### config.mk
export PLATFORM = ihp-sg13g2
export DESIGN_NAME = music_track_sequencer
export DESIGN_NICKNAME = d
export VERILOG_FILES = /design/src/rtl/music_track_sequencer.sv
export SDC_FILE = /design/constraint.sdc
export NUM_CORES = 1
export LEC_CHECK = 0
export ABC_AREA = 1
export BUFFER_PORTS_ARGS = -buffer_cell sg13g2_buf_2
export CAP_MARGIN = 5
export CORE_MARGIN = 22
export CORE_UTILIZATION = 50
export CTS_CLUSTER_SIZE = 5
export DETAILED_ROUTE_END_ITERATION = 10
export GPL_TIMING_DRIVEN = 0
export PLACE_DENSITY = 0.78
export SETUP_SLACK_MARGIN = 0.2
export SLEW_MARGIN = 30
export SYNTH_ARGS = -nofsm -noshare
export SYNTH_HDL_FRONTEND = slang
export SYNTH_SLANG_ARGS = --single-unit
export TNS_END_PERCENT = 10
### constraint.sdc
create_clock -name clk -period 1.1 [get_ports clk]
set_input_delay 0.11 -clock clk [delete_from_list [all_inputs] [get_ports clk]]
set_output_delay 0.11 -clock clk [all_outputs]
set_load 0.02 [all_outputs]
### src/rtl/music_track_sequencer.sv
// Four-track score player: fetches entries from a synchronous score ROM and
// holds each entry's four note codes for its duration in ticks.
module music_track_sequencer #(
  parameter int unsigned ADDR_W   = 8,
  parameter int unsigned TICK_DIV = 1000000,
  parameter bit          LOOP     = 1'b0
) (
  input  logic              clk,
  input  logic              rst_n,
  input  logic              start,
  input  logic              stop,
  input  logic              pause,
  output logic [ADDR_W-1:0] rom_addr,
  input  logic [31:0]       rom_data,
  output logic [5:0]        track0,
  output logic [5:0]        track1,
  output logic [5:0]        track2,
  output logic [5:0]        track3,
  output logic              playing,
  output logic              done,
  output logic              tick
);

  localparam int unsigned TW = $clog2(TICK_DIV);
  localparam logic [TW-1:0] TICK_LAST = TW'(TICK_DIV - 1);

  typedef enum logic [2:0] {
    S_IDLE,
    S_FETCH,
    S_LOAD,
    S_PLAY,
    S_DONE
  } state_t;

  state_t            state_q, state_d;
  logic [ADDR_W-1:0] addr_q, addr_d;
  logic [23:0]       trk_q, trk_d;
  logic [7:0]        dur_q, dur_d;
  logic [TW-1:0]     tick_cnt_q, tick_cnt_d;

  // State and datapath registers.
  always_ff @(posedge clk or negedge rst_n) begin
    if (!rst_n) begin
      state_q    <= S_IDLE;
      addr_q     <= '0;
      trk_q      <= '0;
      dur_q      <= '0;
      tick_cnt_q <= '0;
    end else begin
      state_q    <= state_d;
      addr_q     <= addr_d;
      trk_q      <= trk_d;
      dur_q      <= dur_d;
      tick_cnt_q <= tick_cnt_d;
    end
  end

  // Next-state, datapath updates and the done/tick pulses (stop overrides all).
  always_comb begin
    state_d    = state_q;
    addr_d     = addr_q;
    trk_d      = trk_q;
    dur_d      = dur_q;
    tick_cnt_d = tick_cnt_q;
    done       = 1'b0;
    tick       = 1'b0;
    if (stop) begin
      state_d    = S_IDLE;
      addr_d     = '0;
      trk_d      = '0;
      dur_d      = '0;
      tick_cnt_d = '0;
    end else begin
      case (state_q)
        S_IDLE, S_DONE: begin
          trk_d = '0;
          if (start) begin
            addr_d  = '0;
            state_d = S_FETCH;
          end
        end
        S_FETCH: state_d = S_LOAD;
        S_LOAD: begin
          if (rom_data[31:24] != 8'd0) begin
            trk_d      = rom_data[23:0];
            dur_d      = rom_data[31:24];
            tick_cnt_d = '0;
            addr_d     = addr_q + ADDR_W'(1);
            state_d    = S_PLAY;
          end else if (LOOP) begin
            addr_d  = '0;
            state_d = S_FETCH;
          end else begin
            trk_d   = '0;
            done    = 1'b1;
            state_d = S_DONE;
          end
        end
        S_PLAY: begin
          if (!pause) begin
            if (tick_cnt_q == TICK_LAST) begin
              tick_cnt_d = '0;
              tick       = 1'b1;
              dur_d      = dur_q - 8'd1;
              if (dur_q == 8'd1) begin
                state_d = S_FETCH;
              end
            end else begin
              tick_cnt_d = tick_cnt_q + TW'(1);
            end
          end
        end
        default: state_d = S_IDLE;
      endcase
    end
  end

  assign rom_addr = addr_q;
  assign track0   = trk_q[5:0];
  assign track1   = trk_q[11:6];
  assign track2   = trk_q[17:12];
  assign track3   = trk_q[23:18];
  assign playing  = (state_q == S_FETCH) || (state_q == S_LOAD) || (state_q == S_PLAY);

endmodule

After elaboration in Yosys (flattened, before gate mapping)
Index checks and enable logic that the tools add are counted.
- flip-flop bits (word level): 63
- input bits: 37
- output and inout port bits: 35
- add/sub/neg operators: 3
- equality and inequality tests: 11
- muxes and demuxes: 31
- reductions and logical operators: 11
- operators by type and width (kind ; count):
    two-way mux 20 bit ; 4
    two-way mux 8 bit ; 7
    two-way mux 24 bit ; 2
    one-hot mux 24 bit (2 select lines) ; 1
    one-hot mux 20 bit (2 select lines) ; 1
    one-hot mux 8 bit (2 select lines) ; 2
    adder 20 x 1 -> 20 bit (second input constant) ; 1
    == test 20 bit (second input constant) ; 1
    two-way mux 3 bit ; 6
    != test 3 bit (second input constant) ; 5
    one-hot mux 3 bit (4 select lines) ; 1
    adder 8 x 1 -> 8 bit (second input constant) ; 1
    == test 8 x 1 -> 1 bit (second input constant) ; 1
    AND reduction 4 bit ; 2
    nonzero test 8 bit ; 1
    subtractor 8 x 1 -> 8 bit (second input constant) ; 1
    two-way mux 1 bit ; 7
    == test 3 x 2 -> 1 bit (second input constant) ; 2
    AND reduction 3 bit ; 2
    nonzero test 3 bit ; 2
    == test 3 x 1 -> 1 bit (second input constant) ; 1
    == test 3 bit (second input constant) ; 1
    logical NOT 3 bit ; 1
    logical OR 1 bit ; 2
    OR reduction 2 bit ; 1

Logic depth before layout (Yosys ltp)
Gate-level depths: netlist (run 1).
- word-level depth: 6
- mapped depth: 11
- mapped depth without buffers: 10

Least setup slack after synthesis (run 1)
Ideal clock, no wire load.
- kind: flip-flop to flip-flop
- from: register state_q[2]
- to: register tick_cnt_q[9]
- arrival time: 965 ps
- required time: 974 ps
- path slack: 9 ps
- cell stages (with the launch flop): 12
- path buffers: 1
- path through: dfrbpq_1 -> inv_2 -> nand3_1 -> buf_2 -> nor3_2 -> nor2b_2 -> nand2_2 -> nor2_2 -> nand2_1 -> nor2_2 -> a21oi_1 -> nor3_2
- cells in the longest elaborated chain, start to end: 3
- elaborated cells between the ends (all ways): 8
- ends and longest elaborated chain (element ; line ; text):
    start, declared ; 35 ; state_t state_q, state_d;
    start signal, assigned ; 50 ; state_q <= state_d;
    == test 3 x 2 -> 1 bit ; 74 ; case (state_q)
    != test 3 bit (no source line), or another cell as far along ; - ;
    AND reduction 3 bit (no source line) or two-way mux 20 bit (tied branches) ; - ;
    end signal, assigned ; 54 ; tick_cnt_q <= tick_cnt_d;
    end, declared ; 39 ; logic [TW-1:0] tick_cnt_q, tick_cnt_d;
Several ways; a longest one is shown, not always the timed one.
A chain may end at the register's enable or synchronous reset.

Worst setup path in the final report (run 1)
- from: register tick_cnt_q[11]
- to: register dur_q[0]
- cells in the longest elaborated chain, start to end: 3
- ends and longest elaborated chain (element ; line ; text):
    == test 20 bit ; 101 ; if (tick_cnt_q == TICK_LAST) begin
    != test 3 bit (no source line) ; - ;
    AND reduction 4 bit (no source line) ; - ;
    end signal, assigned ; 53 ; dur_q <= dur_d;
    end, declared ; 38 ; logic [7:0] dur_q, dur_d;
No other way between the ends.

==> results.md, run 1 <==
- Outcome: complete, but fails checks
- Failing checks: max-fanout violations, negative setup slack
- Crit. End Element: register
- Placer Congestion: 0.599
- DRT iter0 DRCs: 167
- Synthesized area: 5880 sq um
- Compound-Gate Fraction of Synth Area: 10.9%
- Worst setup path startpoint: tick_cnt_q[11]
- Main synth FF type: dfrbpq_1
- Max-Cap Viols: 0
- Yosys warnings: 1
- Max Freq: 742 MHz
- Leakage power: 263 nW
- Post-synthesis cell type count: 27
- Reg2reg start: tick_cnt_q[11]
- Area growth syn-to-layout: 42.7%
- Root buffer cell: buf_4
- Drt drc: 0
- Register area share after synthesis: 52.5%
- Clk slew on worst S/H paths: 30 ps
- Sink Count: 63
- Cell Count Post-Placement: 498
- Die Footprint: 23200 sq um
- Multiplexer share of the synthesized area: 0%
- Vias in the first global route: 3463
- Post-synthesis cell count: 407
- Layout net count: 624
- Pwr Density: 907 nW/um^2
- Post-synthesis xor/xnor area fraction: 0.494%
- Detail-routed via count per cell: 5.82
- Dpl ws: -552 ps
- Tap cells: 0
- Main combinational cell family by area after synthesis: simple AND/OR/NAND/NOR gates
- Non-Filler Instances: 597
- Starting Density: 51.5%
- Die height: 152 um
- CP startpoint kind: register
- Vias: 3475
- Final ANT Viol Nets: 0
- Antenna violations before repair: 0
- IO buf count: 71
- Final Hold Viols: 0
- Hold Path Class: in -> reg
- Final Setup Violations: 44
- WL per Instance: 26.1 um
- Io pins: 72
- WL final: 15600 um
- Mapped Nets: 444
- Max VDD drop: 0.0158 V
- Worst Min Path Start: rom_data[31]
- CTS tree: built
- Slew margin rel.: 88.9%
- Die W: 152 um
- Total CTS buffers: 17
- CP Class: reg -> reg
- Largest net degree at the start of global routing: 17
- Clock buffer depth: 2
- GRT Overall Usage: 8.74%
- Core Box Area: 11400 sq um
- CP Max Fanout: 4
- Grt ovf: 0
- First-pass GRT wire length: 23100 um
- Max-slew violation count: 0
- Setup ws final: -249 ps
- Power consumption: 0.00761 W
- Syn_area_per_cell: 14.5 sq um
- Critical Path AT: 1550 ps
- Post-DP HPWL: 9430 um
- Min cycle time layout: 1350 ps
- Unrepaired setup endpoints after global routing: yes
- Simple-gate area share of the yosys netlist: 27.4%
- Share of cells above drive strength 1: 35.8%
- Period utilization: 123%
- Yosys reg bits: 63
- Worst-Margin Slew: 279 ps
- CP required: 1300 ps
- Row count: 28
- CTS H-tree depth: 4
- N_diodes: 0
- Initial DRT Pass Iterations: 4
- Clock Skew: 6.15 ps
- Max-fanout violation count: 1
- Worst-Skew Late Latency: 330 ps
## cell families after synthesis
group | count (synthesis)
simple gates | 189
buf+inv | 84
compound gates | 69
flops | 63
xor+xnor | 2
## layout make-up
cell class | instances | area (sq um)
Clock inverter | 1 | 5.44
Sequential cell | 63 | 3110
Buffer | 8 | 136
Fill cell | 480 | 3040
Multi-Input combinational cell | 260 | 2470
Inverter | 76 | 466
Clock buffer | 28 | 472
Timing Repair Buffer | 161 | 1730
## routing by layer
metal   GRT usage (%)  wire [um]  vias to the layer above
Metal2           21.4       8090                     1637
Metal1              -          -                     1724
Metal5              0         10                        -
Metal4          0.196        566                        2
Metal3           14.2       6880                      112
## cells in the final DEF (no fill, tap or decap), drive strengths merged, types with 5 or more instances in the layout
cell type	instances
a21oi	19
and2	5
buf	173
dfrbpq	63
dlygate4sd3	24
inv	77
nand2	68
nand2b	5
nand3	19
nand4	6
nor2	56
nor3	25
o21ai	44
## through the flow
step                utilization (%)  TNS (ps)  area (sq um)  hold slack (ps)
finish                         73.4     -6350          8390             40.4
global route                   73.4    -10030          8390             28.6
detailed placement             58.5    -14160          6690              280
CTS                            71.6     -3570          8180             6.82
floorplan                         -         0          5900              207
global placement               57.3     -8870          6550              275
## synth_stat cells, types with 3 or more instances
cell / count / area share [%]
nand2_2: 7 / 1.3
a21oi_1: 19 / 2.9
and2_1: 5 / 0.77
nor3_1: 20 / 3.1
nor2_1: 47 / 5.8
inv_1: 71 / 6.6
buf_1: 5 / 0.62
o21ai_1: 44 / 6.8
nand3_1: 19 / 2.9
a21o_1: 4 / 0.86
dfrbpq_1: 63 / 52
nand4_1: 6 / 1.1
nand2b_1: 4 / 0.62
nor2_2: 9 / 1.7
inv_4: 3 / 0.56
nor3_2: 5 / 1.4
nand2_1: 61 / 7.5
## where the power goes
| group | switching [W] | internal [W] |
|---|---|---|
| clock network | 0.000715 | 0.00121 |
| logic | 0.00115 | 0.000867 |
| registers | 0.000126 | 0.00355 |
| total | 0.00199 | 0.00562 |
## critical path, cell delays in order, from the launching register on
cell and delay (ps):
dfrbpq_2 190, inv_2 30, nand4_1 140, nor3_2 140, nand3_1 170, buf_2 120
nand2_2 40, nand2_2 90, buf_8 100, nor2_2 80, nand2b_1 80, o21ai_1 40
## path summary, 6_finish.rpt
path / slack (ps) / depth (start not counted) / end
max: -250 / 11 / dur_q[0]
min: 40 / 5 / dur_q[7]
max reg2reg: -250 / 11 / dur_q[0]
min reg2reg: 300 / 2 / tick_cnt_q[12]
max in group asynchronous: 470 / 4 / state_q[1]
min in group asynchronous: 220 / 3 / rom_addr[7]
## registers in the layout (all words and copies together) (netlist names)
signal      count
rom_addr        8
dur_q           8
state_q         3
trk_q          24
tick_cnt_q     20
## repair_timing
item                                    in CTS  in global routing
hold endpoints to repair                    24                  0
resized for setup                           75                 29
setup buffers                               30                 16
hold buffers                                24                  0
endpoints found under the setup margin      66                 66
pin swaps                                   16                 19
No activity file was read; power rests on OpenSTA's default activity.
==> inputs of run 2 (changes only) <==
==> constraint.sdc (replaced) <==
create_clock -name clk -period 1.1 [get_ports clk]
set_input_delay 0 -clock clk [delete_from_list [all_inputs] [get_ports clk]]
set_output_delay 0 -clock clk [all_outputs]
set_load 0.02 [all_outputs]
==> run 2 against run 1 <==
Against the previous run: the flow still finishes with violations (max-fanout violations, negative setup slack); largest power group unchanged; sequential power about the same; clock power about the same; total power up 0.53%; critical endpoint is now tick_cnt_q[17]; global-route usage up 0.29 points; first-iteration DRC count up 48%.
==> results.md, run 2 (synthesis results as in run 1) <==
- Worst-Skew Late Latency: 330 ps (about the same)
- Final ANT Viol Nets: 0 (unchanged)
- Area growth syn-to-layout: 46.0%
- DRT iter0 DRCs: 247 (+48%)
- Drt drc: 0 (unchanged)
- CTS tree: built
- Tap cells: 0 (unchanged)
- Top reg by flops: trk_q
- WHS Endpoint: tick_cnt_q[13]
- Max-Cap Viols: 0 (unchanged)
- Crit. End Element: register
- Starting Density: 51.5% (unchanged)
- Leakage power: 256 nW (-2.5%)
- Clock Skew: 8.76 ps (+2.62 ps)
- Core Box Area: 11400 sq um (unchanged)
- Crit Reg-Reg Endpoint: tick_cnt_q[17]
- Setup ws final: -155 ps (+93.6 ps)
- Setup_tns: -4550 ps (+1800 ps)
- Total CTS buffers: 17 (unchanged)
- Slew margin rel.: 89.8% (+0.94 points)
- Vias: 3593 (+3.4%)
- Period utilization: 114% (-8.5 points)
- Root buffer cell: buf_4
- CP required: 1310 ps (about the same)
- Reg2reg start: tick_cnt_q[3]
- Regs by FF count: trk_q (24), tick_cnt_q (20)
- CP Class: reg -> reg
- Worst Reg-to-Reg Cells: 8 (-3)
- Row count: 28 (unchanged)
- Die Footprint: 23200 sq um (unchanged)
- Final Hold Viols: 0 (unchanged)
- Placer Congestion: 0.599 (unchanged)
- Critical Path AT: 1460 ps (-90 ps)
- Antenna violations before repair: 0 (unchanged)
- Grt ovf: 0 (unchanged)
- Layout net count: 630 (+0.96%)
- Largest register FFs: 24 (unchanged)
- CP startpoint kind: register
- Non-Filler Instances: 603 (+1.0%)
- IO buf count: 71 (unchanged)
- Clk slew on worst S/H paths: 30 ps (about the same)
- Worst hold slack: 84.5 ps (+44.0 ps)
- Max-fanout violation count: 1 (unchanged)
- Pwr Density: 891 nW/um^2 (-1.8%)
- Failing checks: max-fanout violations, negative setup slack
- Max VDD drop: 0.0246 V (+56%)
- Detail-routed via count per cell: 5.96 (+2.4%)
- Cell Count Post-Placement: 498 (unchanged)
- Dpl ws: -508 ps (+44.3 ps)
- First-pass GRT wire length: 23900 um (+3.3%)
- Outcome: complete, but fails checks
- Share of cells above drive strength 1: 34.3% (-1.5 points)
- WL final: 15600 um (+0.32%)
- Max-slew violation count: 0 (unchanged)
- Unrepaired setup endpoints after global routing: yes
- Initial DRT Pass Iterations: 4 (unchanged)
- CTS H-tree depth: 4 (unchanged)
- Io pins: 72 (unchanged)
- CP Max Fanout: 4 (unchanged)
- Hold Path Class: in -> reg
- Most common cell after layout, fill and taps aside: buf_2
- Die W: 152 um (unchanged)
- WL per Instance: 25.9 um (-0.68%)
- Post-DP HPWL: 9430 um (unchanged)
- Sink Count: 63 (unchanged)
- Die height: 152 um (unchanged)
- Min cycle time layout: 1250 ps (-93.6 ps)
- Most frequent cells in the layout: 82 x buf_2, 62 x inv_1, 57 x buf_1, 52 x dfrbpq_1, 44 x o21ai_1
- Post-Route Utilization: 75.1% (+1.7 points)
- Largest net degree at the start of global routing: 17 (unchanged)
- Max Freq: 797 MHz (+7.5%)
- N_diodes: 0 (unchanged)
- Final Setup Violations: 49 (+11%)
- Worst-Margin Slew: 255 ps (-23.6 ps)
- Flop-to-flop setup slack: -150 ps (+90 ps)
- Clock buffer depth: 2 (unchanged)
- Vias in the first global route: 3542 (+2.3%)
- Hold path cells: 6 (+1)
- Worst Min Path Start: stop
- GRT Overall Usage: 9.03% (+0.29 points)
[run 2: cell types whose count changed in the layout (fill, tap and decap cells not counted), moves of 2 or more]
cell,previous run,this run
nand2_1,33,30
dlygate4sd3_1,24,34
inv_2,13,11
buf_4,7,2
and2_1,3,5
and2_2,2,0
inv_1,60,62
buf_16,3,6
buf_2,84,82
nand2_2,35,38
[run 2: repair_timing]
| item | 4_1_cts | 5_1_grt |
|---|---|---|
| hold buffers | 34 | 0 |
| gates resized for setup | 75 | 26 |
| setup endpoints to repair | 65 | 65 |
| setup buffers | 32 | 10 |
| hold endpoints to repair | 34 | 0 |
| pin swaps | 25 | 18 |
[run 2: metal layers]
metal   track usage [%]  wire length, um  up-vias
Metal5                0                0        -
Metal4           0.0589              821        0
Metal3             14.1             6880      136
Metal2             23.1             7900     1728
Metal1                -                -     1729
[run 2: critical path: stages (launching register included)]
cell and delay, ps:
dfrbpq_1 200, nand2_2 80, nor3_2 170, nand4_1 150, nor3_2 180, nand3_1 150
nor2_1 90, nor2_1 60, nor2_1 50
[run 2: final cells by class]
type	instances	area, sq um
Sequential cell	63	3110
Clock inverter	1	5.44
Buffer	8	156
Inverter	76	463
Multi-Input combinational cell	260	2480
Fill cell	469	2840
Timing Repair Buffer	167	1910
Clock buffer	28	472
[run 2: power by group]
group          switching (W)  internal, W
Sequential          0.000132      0.00355
Combinational        0.00114     0.000913
Clock               0.000713      0.00121
Total                0.00199      0.00567
[run 2: worst max-delay path by stage]
stage	startpoint	to	slack, ps	depth (start not counted)
final	tick_cnt_q[3]	tick_cnt_q[17]	-150	8
after global routing	tick_cnt_q[3]	tick_cnt_q[17]	-270	8
after CTS	tick_cnt_q[13]	tick	-150	7
after detailed placement	state_q[0]	dur_q[6]	-510	12
after global placement	state_q[0]	tick_cnt_q[14]	-160	10
after floorplan	state_q[2]	tick_cnt_q[9]	30	11
[run 2: per-stage QoR]
| stage | area [sq um] | power, W |
|---|---|---|
| after floorplan | 5900 | 0.00456 |
| after global placement | 6550 | 0.00498 |
| after detailed placement | 6690 | 0.00508 |
| after CTS | 8410 | 0.00747 |
| after global routing | 8590 | 0.00796 |
| final | 8590 | 0.00765 |
==> inputs of run 3 (changes only) <==
--- a/config.mk
+++ b/config.mk
@@ -5,15 +5,13 @@
 export SDC_FILE = /design/constraint.sdc
 export NUM_CORES = 1
 export LEC_CHECK = 0
-export ABC_AREA = 1
 export BUFFER_PORTS_ARGS = -buffer_cell sg13g2_buf_2
 export CAP_MARGIN = 5
 export CORE_MARGIN = 22
-export CORE_UTILIZATION = 50
-export CTS_CLUSTER_SIZE = 5
+export CORE_UTILIZATION = 49
 export DETAILED_ROUTE_END_ITERATION = 10
 export GPL_TIMING_DRIVEN = 0
-export PLACE_DENSITY = 0.78
+export PLACE_DENSITY = 0.88
 export SETUP_SLACK_MARGIN = 0.2
 export SLEW_MARGIN = 30
 export SYNTH_ARGS = -nofsm -noshare
==> run 3 against run 2 <==
Against the previous run: sequential share of layout area grew 2.0 points; core utilization shrank 3.4 points; largest power group unchanged; critical path depth down 1; the run still ends with max-fanout violations, negative setup slack unresolved.
==> results.md, run 3 <==
- CP Class: reg -> reg
- Cell taking the most area after synthesis: dfrbpq_1
- Crit path max-delay family: simple AND/OR/NAND/NOR gates
- Hold path cells: 4 (-2)
- Clock Skew: 4.07 ps (-4.69 ps)
- Setup ws final: -373 ps (-218 ps)
- Post-DP HPWL: 9560 um (+1.3%)
- Flop-to-flop setup slack: -370 ps (-220 ps)
- Top reg by flops: trk_q
- WL per Instance: 30.7 um (+19%)
- Starting Density: 50.0% (-1.5 points)
- Initial DRT Pass Iterations: 4 (unchanged)
- Register area share after synthesis: 54.5% (+2.1 points)
- Vias in the first global route: 3248 (-8.3%)
- Unrepaired setup endpoints after global routing: yes
- Worst-Skew Late Latency: 340 ps (about the same)
- Die W: 151 um (-0.66%)
- Pwr Density: 733 nW/um^2 (-18%)
- Int Pwr: 0.00482 W (-15%)
- Slowest stage cell, crit path: dfrbpq_1
- Tap cells: 0 (unchanged)
- Metal4 wire length: 2030 um (+150%)
- Main synth FF type: dfrbpq_1
- Final Hold Viols: 0 (unchanged)
- Final Setup Violations: 50 (+2.0%)
- Synthesized area: 5660 sq um (-3.8%)
- Largest register FFs: 24 (unchanged)
- Largest net degree at the start of global routing: 17 (unchanged)
- CP required: 1300 ps (about the same)
- Drt drc: 0 (unchanged)
- Worst Min Path Start: stop
- Share of cells above drive strength 1: 28.6% (-5.8 points)
- Most frequent cells in the layout: 80 x buf_2, 53 x buf_1, 53 x dfrbpq_1, 35 x inv_1, 35 x dlygate4sd3_1
- Period utilization: 134% (+20 points)
- Area growth syn-to-layout: 43.5%
- Final ANT Viol Nets: 0 (unchanged)
- CP max stage delay: 260 ps (+60 ps)
- Crit Reg-Reg Endpoint: dur_q[1]
- CTS H-tree depth: 4 (unchanged)
- Row count: 28 (unchanged)
- Max-Cap Viols: 0 (unchanged)
- Detail-routed via count per cell: 6.75 (+13%)
- Max VDD drop: 0.00779 V (-68%)
- WHS Endpoint: dur_q[4]
- DRT iter0 DRCs: 330 (+34%)
- Critical Path AT: 1670 ps (+210 ps)
- Die height: 151 um (-0.66%)
- WL Metal2: 8450 um (+6.9%)
- Hold Path Class: in -> reg
- Post-synthesis cell count: 343 (-16%)
- Total CTS buffers: 17 (unchanged)
- Setup_tns: -8660 ps (-4120 ps)
- Yosys reg bits: 63 (unchanged)
- Leakage power: 281 nW (+9.7%)
- Placed instance area: 6470 sq um (-3.3%)
- CP startpoint kind: register
- Ranking of synthesized cells by area: dfrbpq_1 55%, a22oi_1 5.2%, o21ai_1 5.1%
- Comb power frac: 11.6% (-15 points)
- CTS tree: built
- Crit. End Element: register
- Grt ovf: 0 (unchanged)
- Fin area: 8120 sq um (-5.4%)
- Post-synthesis cell type count: 32 (+19%)
- N_diodes: 0 (unchanged)
- Power consumption: 0.00596 W (-22%)
- Clock buffer depth: 2 (unchanged)
- Max Freq: 679 MHz (-15%)
- Root buffer cell: buf_4
- Failing checks: max-fanout violations, negative setup slack
- Worst-Margin Slew: 292 ps (+37.2 ps)
- Vias: 3589 (-0.11%)
- Cell depth of the worst setup path: 7 (-1)
- Yosys warnings: 1 (unchanged)
- Reg2reg start: tick_cnt_q[14]
- IO buf count: 71 (unchanged)
- Io pins: 72 (unchanged)
- First-pass GRT wire length: 23100 um (-3.2%)
- Die Footprint: 22900 sq um (-1.3%)
- Critical-path cell list: nand4_1, nor4_2, o21ai_1, buf_4, buf_8, nand2b_2, o21ai_1
- Crit path top cell by count: o21ai_1
- Clk slew on worst S/H paths: 30 ps (about the same)
- Max-slew violation count: 0 (unchanged)
- Sequential share of power: 55.4% (+7.3 points)
- Syn_area_per_cell: 16.5 sq um (+14%)
- Mapped Nets: 380 (-14%)
- Most common cell after layout, fill and taps aside: buf_2
- Worst Reg-to-Reg Cells: 7 (-1)
- Share of the synthesized area in the top cell type: 54.5% (+2.1 points)
- Placer Congestion: 0.573 (-4.3%)
- Leading cell types by count after synthesis: 63 x dfrbpq_1, 35 x inv_1, 32 x o21ai_1, 29 x nor2_1, 27 x a22oi_1
- WL final: 16300 um (+4.7%)
- Cell Count Post-Placement: 437 (-12%)
- Dpl ws: -634 ps (-126 ps)
- Regs by FF count: trk_q (24), tick_cnt_q (20)
- Worst path bufs/invs: 2 (+2)
- Sink Count: 63 (unchanged)
- GRT Overall Usage: 9.00% (-0.028 points)
- Net Switching: 0.00114 W (-43%)
- Min cycle time layout: 1470 ps (+218 ps)
- Core Box Area: 11300 sq um (-0.89%)
- Sw Ratio: 19.1% (-6.8 points)
- Non-Filler Instances: 532 (-12%)
- Clock power share: 33.0% (+7.9 points)
- Slew margin rel.: 88.3% (-1.5 points)
- CP Max Fanout: 7 (+3)
- Routed length on Metal3: 5790 um (-16%)
- Count leader, synth: dfrbpq_1
- Antenna violations before repair: 0 (unchanged)
- Max-fanout violation count: 1 (unchanged)
- Layout net count: 556 (-12%)
- Outcome: complete, but fails checks
[run 3: cell count changes in the layout (fill, tap and decap cells not counted), moves of 10 or more]
cell,change
inv_1,-27
nor2_2,-10
o21ai_1,-12
nor2_1,-16
nand2_1,-10
a22oi_1,+25
nand2_2,-36
[run 3: worst max path at each step]
| stage | from | to | slack (ps) |
|---|---|---|---|
| 2_1_floorplan | tick_cnt_q[0] | dur_q[0] | -120 |
| 3_3_place_gp | tick_cnt_q[2] | dur_q[5] | -370 |
| 3_5_place_dp | state_q[1] | dur_q[2] | -630 |
| 4_1_cts | tick_cnt_q[1] | dur_q[2] | -270 |
| 5_1_grt | tick_cnt_q[14] | dur_q[1] | -490 |
| 6_report | tick_cnt_q[14] | dur_q[1] | -370 |
[run 3: through the flow]
step                      hold WS (ps)  util (%)
after detailed placement           181      57.1
after floorplan                   97.0         -
after CTS                         2.66      69.3
after global routing              50.0      71.7
after global placement             178      55.7
final                             42.7      71.7
[run 3: cells by family after synthesis]
family	count (synthesis)	synth area share [%]
mux	1	0.321
simple gates	130	21.5
flops	63	54.5
xor+xnor	13	3.34
buf+inv	50	5.42
compound gates	86	14.9
[run 3: layout make-up]
| cell class | instances | area, sq um |
|---|---|---|
| inverter | 36 | 200 |
| multi-input combinational | 230 | 2360 |
| sequential | 63 | 3100 |
| clock inverter | 1 | 5.44 |
| clock buffer | 31 | 494 |
| timing repair buffer | 157 | 1790 |
| fill | 447 | 3210 |
| buffer | 14 | 172 |
[run 3: metal layers]
metal   vias up  part of all wire [%]  track usage, %
Metal1     1608                     -               -
Metal2     1688                    52            25.2
Metal3      285                    35            11.2
Metal4        8                    12            1.62
Metal5        -                  0.35               0
[run 3: tightest hold or removal path, delay by kind of cell]
kind / cells / cell delay [ps]
buffers and inverters: 2 / 170
AO/OA/AOI/OAI: 1 / 70
AND/OR/NAND/NOR: 1 / 100
[run 3: power by group through the flow]
stage | Clock (W) | Combinational, W | Sequential (W)
after floorplan | 0 | 0.000223 | 0.00334
after global placement | 0 | 0.000424 | 0.00331
after detailed placement | 0 | 0.000464 | 0.00331
after CTS | 0.00194 | 0.000621 | 0.00329
after global routing | 0.00207 | 0.000734 | 0.00330
final | 0.00197 | 0.000693 | 0.00330
[run 3: what timing repair did]
action                                  CTS  global route
gates resized for setup                  43            32
endpoints found under the setup margin   64            72
hold endpoints to repair                 37             0
setup buffers                            16            12
pin swaps                                17            22
cloned                                    0             0
hold buffers                             35             0
